## src/rtl/prio_enc_queue.sv

```systemverilog
// Registered priority encoder with a pending set and a valid/ready output register.
// Define PRIO_RR_EN for round-robin selection. The default build uses fixed priority, highest index wins.
module prio_enc_queue #(
   parameter  int N_REQ = 8,
   localparam int IDX_W = $clog2(N_REQ)
) (
   input  logic             clk,
   input  logic             rst_n,
   input  logic [N_REQ-1:0] req_i,
   input  logic             flush_i,
   output logic             out_valid,
   output logic [IDX_W-1:0] out_idx,
   input  logic             out_ready,
   output logic [IDX_W:0]   pend_cnt,
   output logic             merge_o
);

   logic [N_REQ-1:0] pending;
   logic [N_REQ-1:0] cand;
   logic [N_REQ-1:0] clr_mask;
   logic [N_REQ-1:0] pending_next;
   logic [IDX_W-1:0] sel;
   logic [IDX_W:0]   cnt_next;
   logic             issue;
   logic             merge_next;

   assign cand  = pending | req_i;
   assign issue = (|cand) && (!out_valid || out_ready) && !flush_i;

`ifdef PRIO_RR_EN
   logic [IDX_W-1:0] ptr;

   // Walk downward from ptr with wrap-around; the first set candidate wins.
   always_comb begin
      int   k;
      logic found;
      sel   = '0;
      found = 1'b0;
      k     = 0;
      for (int i = 0; i < N_REQ; i++) begin
         k = int'(ptr) - i;
         if (k < 0) k = k + N_REQ;
         if (!found && cand[IDX_W'(k)]) begin
            found = 1'b1;
            sel   = IDX_W'(k);
         end
      end
   end

   // Pointer moves just below the winner so the winner drops to lowest priority.
   always_ff @(posedge clk or negedge rst_n) begin
      if (!rst_n)
         ptr <= IDX_W'(N_REQ - 1);
      else if (issue)
         ptr <= (sel == '0) ? IDX_W'(N_REQ - 1) : sel - 1'b1;
   end
`else
   // Later (higher) indices overwrite earlier ones, so the highest set bit wins.
   always_comb begin
      sel = '0;
      for (int i = 0; i < N_REQ; i++) begin
         if (cand[IDX_W'(i)]) sel = IDX_W'(i);
      end
   end
`endif

   assign clr_mask     = issue ? (N_REQ'(1) << sel) : '0;
   assign pending_next = cand & ~clr_mask;
   assign merge_next   = |(req_i & pending & ~clr_mask);

   always_comb begin
      cnt_next = '0;
      for (int i = 0; i < N_REQ; i++) begin
         cnt_next = cnt_next + (IDX_W+1)'(pending_next[IDX_W'(i)]);
      end
   end

   // Flush clears everything but out_idx, which keeps its last value.
   always_ff @(posedge clk or negedge rst_n) begin
      if (!rst_n) begin
         pending   <= '0;
         out_valid <= 1'b0;
         out_idx   <= '0;
         pend_cnt  <= '0;
         merge_o   <= 1'b0;
      end else if (flush_i) begin
         pending   <= '0;
         out_valid <= 1'b0;
         pend_cnt  <= '0;
         merge_o   <= 1'b0;
      end else begin
         pending  <= pending_next;
         pend_cnt <= cnt_next;
         merge_o  <= merge_next;
         if (issue) begin
            out_valid <= 1'b1;
            out_idx   <= sel;
         end else if (out_valid && out_ready) begin
            out_valid <= 1'b0;
         end
      end
   end

endmodule

```

## config.mk

```make
export PLATFORM = asap7
export DESIGN_NAME = prio_enc_queue
export DESIGN_NICKNAME = d
export VERILOG_FILES = /design/src/rtl/prio_enc_queue.sv
export SDC_FILE = /design/constraint.sdc
export NUM_CORES = 1
export LEC_CHECK = 0
export BUFFER_PORTS_ARGS = -buffer_cell BUFx3_ASAP7_75t_R
export CELL_PAD_IN_SITES_DETAIL_PLACEMENT = 1
export CELL_PAD_IN_SITES_GLOBAL_PLACEMENT = 1
export CORE_MARGIN = 1.5
export CORE_UTILIZATION = 42
export CORNER = BC
export DETAILED_ROUTE_END_ITERATION = 8
export GPL_ROUTABILITY_DRIVEN = 0
export PLACE_DENSITY = 0.9
export SYNTH_ARGS = -nofsm -noshare
export SYNTH_HDL_FRONTEND = slang
export SYNTH_SLANG_ARGS = --single-unit
```

## constraint.sdc

```tcl
# times in ps, capacitances in fF
create_clock -name clk -period 420 [get_ports clk]
set_clock_uncertainty 15 [all_clocks]
set_input_delay 21 -clock clk [delete_from_list [all_inputs] [get_ports clk]]
set_output_delay 21 -clock clk [all_outputs]
set_load 1 [all_outputs]
```

==> results of run 1 <==
-- layout by cell type (no fill, tap or decap), types with 2 or more instances in the layout --
master	instances
AO21x1	3
NAND2x1	2
INVx1	14
OR2x2	3
NOR2x1	4
BUFx3	15
OR4x1	4
DFFASRHQNx1	12
AND3x1	2
BUFx2	14
TIEHIx1	12
OA211x2	4
OA21x2	8
TIELOx1	5
AO22x1	2
-- layer usage --
layer,global-route usage,part of all wire
M2,0.09896,0.34
M3,0.1139,0.51
M4,0.01457,0.079
M5,0.02823,0.067
M6,0,0
M7,0,0
-- worst max-delay path, delay by kind of cell, from the launching register on --
family / cells / cell delay (ps)
DFF: 1 / 50
AOI/OAI and AO/OA: 2 / 40
buffers and inverters: 1 / 11
and+or+nand+nor: 2 / 80
-- per-stage QoR --
step           area [um^2]  hold slack (ps)  power (uW)  instances  setup WS (ps)
2_1_floorplan        10.21           -10.90       55.02         85          226.6
3_3_place_gp         12.15            10.43       62.03        129          222.8
3_5_place_dp         12.15            10.29       62.38        129          219.6
6_report             13.34            1.710       99.77        144          210.0
5_1_grt              13.34         -0.07458       103.1        144          204.8
4_1_cts              13.19           0.2131       99.06        142          211.4
-- synth_stat cells --
cell type	number
AOI211x1	1
DFFASRHQNx1	12
OR3x1	1
NAND2x1	2
AO21x1	3
NOR3x1	1
TIEHIx1	1
OR5x1	1
AO22x1	2
OR4x1	4
OA211x2	4
BUFx2	5
INVx1	14
OA31x2	1
AND3x1	2
OR2x2	3
TIELOx1	1
OA21x2	8
NOR2x1	4
-- logic make-up after synthesis --
logic type             count (synthesis)  synth area share
and+or+nand+nor                       18            0.1817
AOI/OAI and AO/OA                     19            0.2305
other                                  2          0.009160
DFF                                   12            0.4763
buffers and inverters                 19            0.1023
-- worst min path at each step --
stage               startpoint    endpoint  slack (ps)  cells past startpoint
global placement         rst_n  pending[6]          10                      1
finish                req_i[7]  pending[7]           2                      3
global route          req_i[7]  pending[7]       -0.07                      3
floorplan                rst_n     merge_o         -11                      0
detailed placement       rst_n  pending[7]          10                      1
CTS                   req_i[2]  pending[2]         0.2                      4
-- layout make-up --
class | instances | area, um^2 | area share
inverters | 14 | 0.6124 | 0.04590
repair buffers | 26 | 2.114 | 0.1585
clock buffers | 4 | 0.3937 | 0.02951
well taps | 34 | 0.9914 | 0.07432
tie cells | 17 | 0.7436 | 0.05574
multi-input cells | 37 | 3.937 | 0.2951
flip-flops and latches | 12 | 4.549 | 0.3410
-- flip-flops by register name (all words and copies together), names as in the netlist --
signal,count
pending,8
out_idx,2
merge_o,1
out_valid,1
-- report_power, final --
group	switching [uW]	internal, uW	leakage, uW
Combinational	12.9	13.4	0.00428
Clock	15.0	20.2	0.000283
Sequential	1.41	36.8	0.00138
Total	29.3	70.5	0.00595
==> flow_summary_export.csv, run 1 <==
group,metric,value,unit
clock_network,cts.htree.levels,1,
timing,period_share,0.4999,
logic_synthesis,synth_top_area_frac,0.4763,
critical_path,path_class,"reg -> reg",
critical_path,r2r_setup_slack,210,ps
critical_path,setup.worst_path.end,"merge_o",
power_and_ir_drop,p_leak,0.005950,uW
clock_network,numCtsBuffers,3,
logic_synthesis,synthCells,70,
critical_path,crit_fanout,5,
clock_network,clk_latency,31,ps
floorplanning,ios,21,
critical_path,reg2reg_depth,5,
detailed_routing,drt-m2-wl,85,um
logic_synthesis,synthTopCellsByArea,"DFFASRHQNx1 48%, OA21x2 8.5%, INVx1 6.4%",
outcome,status,"finished, final reports clean",
clock_network,postCtsSetupBuffers,0,
logic_synthesis,yosysUniqueCellTypes,19,
timing,hold_viol,0,
detailed_routing,viasPerCell,5.563,
clock_network,cts.sinks,12,
clock_network,cts_resized,0,
logic_synthesis,syn_area_per_cell,0.1364,um^2
logic_synthesis,synth_top_cell_by_area,"DFFASRHQNx1",
detailed_routing,drc,0,
timing,tightest_slew,44.47,ps
detailed_routing,wirelength,252,um
floorplanning,die_w,7.768,um
critical_path,r2r_start,"pending[3]",
placement,place.detailed.hpwl,160.7,um
timing,rsz0062_at_grt,"no",
critical_path,cp_cell_sequence,"INVx1, OR4x1, OR5x1, AOI211x1, OA31x2",
detailed_routing,routed-wl-m3,129,um
floorplanning,coreArea,21.81,um^2
logic_synthesis,ys_warn_count,1,
clock_network,clk_pin_slew,18,ps
floorplanning,die_area,60.34,um^2
worst_hold_path,holdCritPathClass,"in -> reg",
floorplanning,die_h,7.768,um
global_routing,grtUsageTotal,0.05276,
global_routing,grt_pass1_vias,787,
detailed_routing,dr.pass1.iters,2,
detailed_routing,dr_wl_m4,20,um
final_layout,fillCellCount,182,
timing,setup_viol,0,
floorplanning,num_rows,17,
critical_path,critPathCaptureType,"flop",
critical_path,cp_slowest_stage_delay,50,ps
global_routing,grt_overflow,0,
flow_run,cap_violations,0,
final_layout,fin_util,0.6116,
timing,fin_crit,210.0,ps
clock_network,cts_tree,"built",
timing,drv_slew,0,
clock_network,cts_root_buf,"BUFx2",
logic_synthesis,ys_ff_latch,12,
clock_network,ctsHoldBuffers,9,
critical_path,worst_ep_required_time,423,ps
critical_path,r2r_end,"merge_o",
clock_network,clk_path_buf_depth,2,
detailed_routing,vias,801,
global_routing,grt_max_degree,13,
final_layout,drive_gt1_frac,0.4182,
detailed_routing,route.antenna.remaining_nets,0,
power_and_ir_drop,max-vdd-ir-drop,2772,uV
critical_path,cp_slowest_cell,"DFFASRHQNx1",
global_routing,grt_pass1_wl,385,um
placement,numPortBuffers,15,
timing,fmax,4762,MHz
timing,fin_tns_setup,0,ps
final_layout,synthToLayoutAreaGrowth,39.69,%
critical_path,worstSetupStartpoint,"pending[3]",
detailed_routing,drt_iter0_markers,23,
logic_synthesis,synth-seq-area-share,0.4763,
timing,maxSlewHeadroom,0.8610,
final_layout,fin_nets,123,
final_layout,diodes,0,
floorplanning,start_util,0.4378,
logic_synthesis,synth_area,9.550,um^2
critical_path,arrival,213,ps
power_and_ir_drop,p_per_area,7478,nW/um^2
critical_path,critPathLaunchType,"flop",
detailed_routing,avgRoutedWirePerCell,1.750,um
(Power assumes the default switching activity.)
==> run 2: changes to the inputs <==
Settings changed: CORE_UTILIZATION 42 to 36, PLACE_DENSITY 0.9 to 0.83.
Clock period 420 ps to 175 ps, I/O delays scaled along.
==> run 2 against run 1 <==
The flow now finishes with violations (negative setup slack). Register-to-register slack got worse by 220 ps. Hold slack got worse by 0.99 ps. Sequential share of layout area decreased by 4.4 points. First-iteration DRC count increased by 4.3%. Cell area increased by 15%. Wire length increased by 9.1%. Die area increased by 10%. Sequential power increased by 140%. Largest power group unchanged.
==> flow_summary_export.csv, run 2 (same netlist as run 1, synthesis figures left out) <==
group,metric,value,unit
global_routing,grt_pass1_wl,447,um
global_routing,grt_overflow,0,
critical_path,critPathLaunchType,"flop",
power_and_ir_drop,p_per_area,15000,nW/um^2
floorplanning,die_area,66.42,um^2
clock_network,clk_pin_slew,18,ps
clock_network,clk_latency,30,ps
timing,tightest_slew,48.29,ps
floorplanning,start_util,0.3830,
timing,maxSlewHeadroom,0.8491,
detailed_routing,drt-m2-wl,93,um
detailed_routing,vias,875,
detailed_routing,dr_wl_m4,24,um
critical_path,crit_fanout,4,
timing,setup_viol,5,
critical_path,worst_ep_required_time,177,ps
timing,period_share,1.085,
final_layout,fin_util,0.6152,
global_routing,grt_pass1_vias,905,
final_layout,drive_gt1_frac,0.5259,
critical_path,critPathCaptureType,"flop",
final_layout,layout_common_cells,"30 x BUFx3, 25 x BUFx2, 14 x INVx1",
power_and_ir_drop,max-vdd-ir-drop,6107,uV
power_and_ir_drop,p_leak,0.007723,uW
final_layout,diodes,0,
placement,dp_slack,-13.97,ps
final_layout,fin_nets,149,
flow_run,cap_violations,0,
detailed_routing,routed-wl-m3,140,um
clock_network,clk_path_buf_depth,2,
detailed_routing,drt_iter0_markers,24,
clock_network,cts_tree,"built",
final_layout,stdcell_area,15.34,um^2
timing,hold_viol,0,
clock_network,cts.htree.levels,1,
detailed_routing,dr.pass1.iters,2,
clock_network,cts_root_buf,"BUFx2",
timing,drv_slew,0,
timing,rsz0062_at_grt,"yes",
detailed_routing,viasPerCell,5.117,
detailed_routing,avgRoutedWirePerCell,1.608,um
timing,setup_slack,-14.84,ps
worst_hold_path,holdCritPathClass,"in -> reg",
critical_path,arrival,192,ps
detailed_routing,route.antenna.remaining_nets,0,
final_layout,largest_register,"pending",
placement,place.detailed.hpwl,178.4,um
outcome,violations,"negative setup slack",
detailed_routing,wirelength,275,um
floorplanning,die_h,8.150,um
floorplanning,die_w,8.150,um
power_and_ir_drop,p_total,230.0,uW
detailed_routing,drc,0,
clock_network,cts_resized,0,
clock_network,numCtsBuffers,3,
outcome,status,"finished with violations",
floorplanning,num_rows,18,
floorplanning,ios,21,
timing,fin_crit,189.8,ps
final_layout,biggestRegsByFlops,"pending: 8 flops, out_idx: 2 flops",
timing,fmax,5268,MHz
final_layout,largest_reg_flops,8,
global_routing,grt_max_degree,13,
placement,placed_cell_area,13.17,um^2
final_layout,final_common_cell,"BUFx3",
final_layout,synthToLayoutAreaGrowth,60.61,%
floorplanning,coreArea,24.93,um^2
timing,fin_tns_setup,-60.04,ps
global_routing,grtUsageTotal,0.05306,
critical_path,path_class,"reg -> reg",
placement,numPortBuffers,15,
clock_network,cts.sinks,12,
-- run 2: critical path: stages (launching register included) --
cell and delay [ps]:
DFFASRHQNx1 41, INVx1 9, OR4x1 29, OR5x1 45
NAND2x1 18, OA21x2 19
-- run 2: metrics by stage --
stage                     cells  hold slack (ps)
after floorplan              85           -23.15
after global placement      142           -1.782
after detailed placement    142           -1.874
after CTS                   169           0.9224
after global routing        171           0.8627
final                       171           0.7195
-- run 2: area by class of cell --
class	instances	area, um^2
clock buffer	3	0.2187
fill	202	9.594
inverter	14	0.6124
multi-input combinational	37	3.937
sequential	12	4.549
tap	36	1.050
tie	17	0.7436
timing repair buffer	52	4.228
-- run 2: repair_timing --
item	4_1_cts	5_1_grt
pin swaps	4	2
hold buffers	22	0
gates cloned	0	0
endpoints found under the setup margin	5	5
endpoints found under the hold margin	22	0
setup buffers	2	2
-- run 2: power breakdown --
part | switching, uW | total, uW | internal [uW]
clock network | 35.1 | 58.4 | 23.3
registers | 2.86 | 91.3 | 88.4
logic | 34.9 | 80.4 | 45.4
-- run 2: worst paths after layout --
check / to / start / cells after the start / slack, ps
max in group asynchronous: out_idx[1] / rst_n / 5 / 125
min in group asynchronous: pending[6] / rst_n / 5 / 7
max reg2reg: pending[2] / pending[7] / 5 / -15
min: merge_o / req_i[0] / 3 / 0.7
min reg2reg: out_idx[1] / out_idx[1] / 3 / 42
max: pending[2] / pending[7] / 5 / -15
-- run 2: layer usage --
metal | up-vias | GRT usage | part of all wire
M1 | 344 | - | -
M4 | 14 | 0.01281 | 0.087
M3 | 52 | 0.1102 | 0.51
M5 | 0 | 0.03100 | 0.062
M6 | 0 | 0 | 0
M2 | 465 | 0.1044 | 0.34
M7 | - | 0 | 0
==> run 3: changes to the inputs <==
Settings changed: CELL_PAD_IN_SITES_DETAIL_PLACEMENT 1 to unset, CELL_PAD_IN_SITES_GLOBAL_PLACEMENT 1 to unset, CORE_UTILIZATION 36 to 46, PLACE_DENSITY 0.83 to 0.82.
==> run 3 against run 2 <==
The run still ends with negative setup slack unresolved. Sequential cell count unchanged. Combinational power fell by 2%. Die area fell by 14%. Hold slack better by 2.3 ps. Sequential power about the same. Register-to-register slack better by 6 ps. Total power is 1.7% lower. Cell count shrank 2.9%. Wire length fell by 17%. Critical path depth rose by 1. Utilization rose by 16 points. Count of clock-buffer cells in the layout did not move. Largest power group unchanged.
==> flow_summary_export.csv, run 3 (same netlist as run 1, synthesis figures left out) <==
group,metric,value,unit
detailed_routing,drc,0,
power_and_ir_drop,seq_power_share,0.404,
clock_network,numCtsBuffers,3,
final_layout,fin_util,0.7708,
critical_path,cp_common_cell,"OR4x1",
timing,hold-worst-slack,2.978,ps
floorplanning,die_h,7.556,um
floorplanning,start_util,0.4873,
clock_network,cts_resized,0,
global_routing,grt_pass1_wl,377,um
final_layout,biggestRegsByFlops,"pending: 8 flops, out_idx: 2 flops",
floorplanning,num_rows,16,
power_and_ir_drop,clockPowerShare,0.248,
timing,fin_tns_setup,-33.80,ps
critical_path,cp_cell_sequence,"INVx1, OR4x1, BUFx3, OA211x2, OR4x1, OA31x2",
global_routing,grt_overflow,0,
placement,place.detailed.hpwl,157.1,um
final_layout,layout_common_cells,"27 x BUFx2, 27 x BUFx3, 14 x INVx1",
placement,dp_slack,-7.687,ps
detailed_routing,drt_iter0_markers,17,
clock_network,clk_pin_slew,15,ps
flow_run,cap_violations,0,
critical_path,cp_slowest_stage_delay,46,ps
critical_path,critPathCaptureType,"flop",
critical_path,worstSetupStartpoint,"pending[3]",
critical_path,r2r_end,"merge_o",
detailed_routing,avgRoutedWirePerCell,1.373,um
detailed_routing,dr.pass1.iters,2,
critical_path,critPathLaunchType,"flop",
timing,setup_viol,4,
final_layout,diodes,0,
timing,fmax,5432,MHz
critical_path,worst_ep_required_time,186,ps
global_routing,grt_pass1_vias,880,
power_and_ir_drop,p_sw,69.74,uW
final_layout,largest_register,"pending",
placement,placedCellCount,135,
critical_path,r2r_start,"pending[3]",
timing,setup_slack,-9.108,ps
critical_path,path_class,"reg -> reg",
timing,hold_viol,0,
global_routing,grtUsageTotal,0.05206,
power_and_ir_drop,p_per_area,14970,nW/um^2
critical_path,crit_fanout,4,
clock_network,clk_path_buf_depth,2,
timing,fin_crit,184.1,ps
power_and_ir_drop,combPwrFrac,0.348,
final_layout,fillCellCount,103,
floorplanning,die_area,57.09,um^2
timing,rsz0062_at_grt,"yes",
detailed_routing,viasPerCell,5.259,
floorplanning,ios,21,
detailed_routing,wirelength,228,um
clock_network,cts_tree,"built",
power_and_ir_drop,max-vdd-ir-drop,5350,uV
placement,numPortBuffers,15,
floorplanning,die_w,7.556,um
timing,period_share,1.052,
final_layout,synthToLayoutAreaGrowth,58.17,%
final_layout,drive_gt1_frac,0.5224,
timing,drv_slew,0,
critical_path,arrival,195,ps
critical_path,cp_slowest_cell,"DFFASRHQNx1",
worst_hold_path,holdCritPathClass,"in -> reg",
detailed_routing,route.antenna.remaining_nets,0,
clock_network,cts.htree.levels,1,
worst_hold_path,min_path_cells,4,
final_layout,fin_nets,148,
power_and_ir_drop,p_leak,0.007507,uW
outcome,violations,"negative setup slack",
power_and_ir_drop,internal_power,156.4,uW
detailed_routing,vias,873,
critical_path,r2r_setup_slack,-9,ps
worst_hold_path,hold_path_startpoint,"req_i[0]",
clock_network,cts_root_buf,"BUFx2",
final_layout,largest_reg_flops,8,
outcome,status,"finished with violations",
timing,maxSlewHeadroom,0.8569,
power_and_ir_drop,p_sw_frac,0.3083,
timing,tightest_slew,45.80,ps
clock_network,clk_latency,30,ps
global_routing,grt_max_degree,13,
final_layout,stdcell_count,166,
worst_hold_path,min_to,"pending[0]",
critical_path,reg2reg_depth,6,
clock_network,cts.sinks,12,
floorplanning,coreArea,19.60,um^2
run 3: cell count changes in the layout (fill, tap and decap cells not counted), sizes merged:
cell	delta
BUF	-1
run 3: what timing repair did:
item                                    4_1_cts  5_1_grt
hold buffers                                 24        0
endpoints found under the setup margin        4        5
endpoints found under the hold margin        22        0
pin swaps                                     4        6
setup buffers                                 2        2
run 3: worst max path at each step:
stage                       to  slack (ps)
floorplan              merge_o         -17
global placement       merge_o          -6
detailed placement  out_idx[0]          -8
CTS                    merge_o          -9
global route           merge_o         -12
finish                 merge_o          -9
run 3: worst max-delay path, delay by kind of cell (launching register included):
family	cells	cell delay [ps]
flops	1	46
compound gates	2	39
simple gates	2	54
buf+inv	2	26
run 3: metal layers:
| layer | wire [um] | track usage |
|---|---|---|
| M2 | 81 | 0.09847 |
| M3 | 110 | 0.1076 |
| M4 | 20 | 0.01866 |
| M5 | 15 | 0.02920 |
| M6 | 0 | 0 |
| M7 | 0 | 0 |
run 3: power by group through the flow:
stage	Combinational, uW	Clock [uW]	Sequential, uW
after floorplan	38.7	0	93.3
after global placement	60.9	0	93.2
after detailed placement	61.5	0	93.3
after CTS	76.2	55.0	91.4
after global routing	82.1	59.6	91.7
final	78.8	56.0	91.4
run 3: stage by stage:
step	cell area [um^2]	power, uW
after global routing	15.10	233.3
after floorplan	10.21	131.9
after detailed placement	12.79	154.7
after CTS	14.93	222.7
after global placement	12.79	154.1
final	15.10	226.2
run 3: cell type report:
class | instances | area [um^2] | share of cell area
flip-flops and latches | 12 | 4.549 | 0.3012
repair buffers | 51 | 4.112 | 0.2722
multi-input cells | 37 | 3.937 | 0.2606
well taps | 32 | 0.9331 | 0.06178
tie cells | 17 | 0.7436 | 0.04923
inverters | 14 | 0.6124 | 0.04054
clock buffers | 3 | 0.2187 | 0.01448
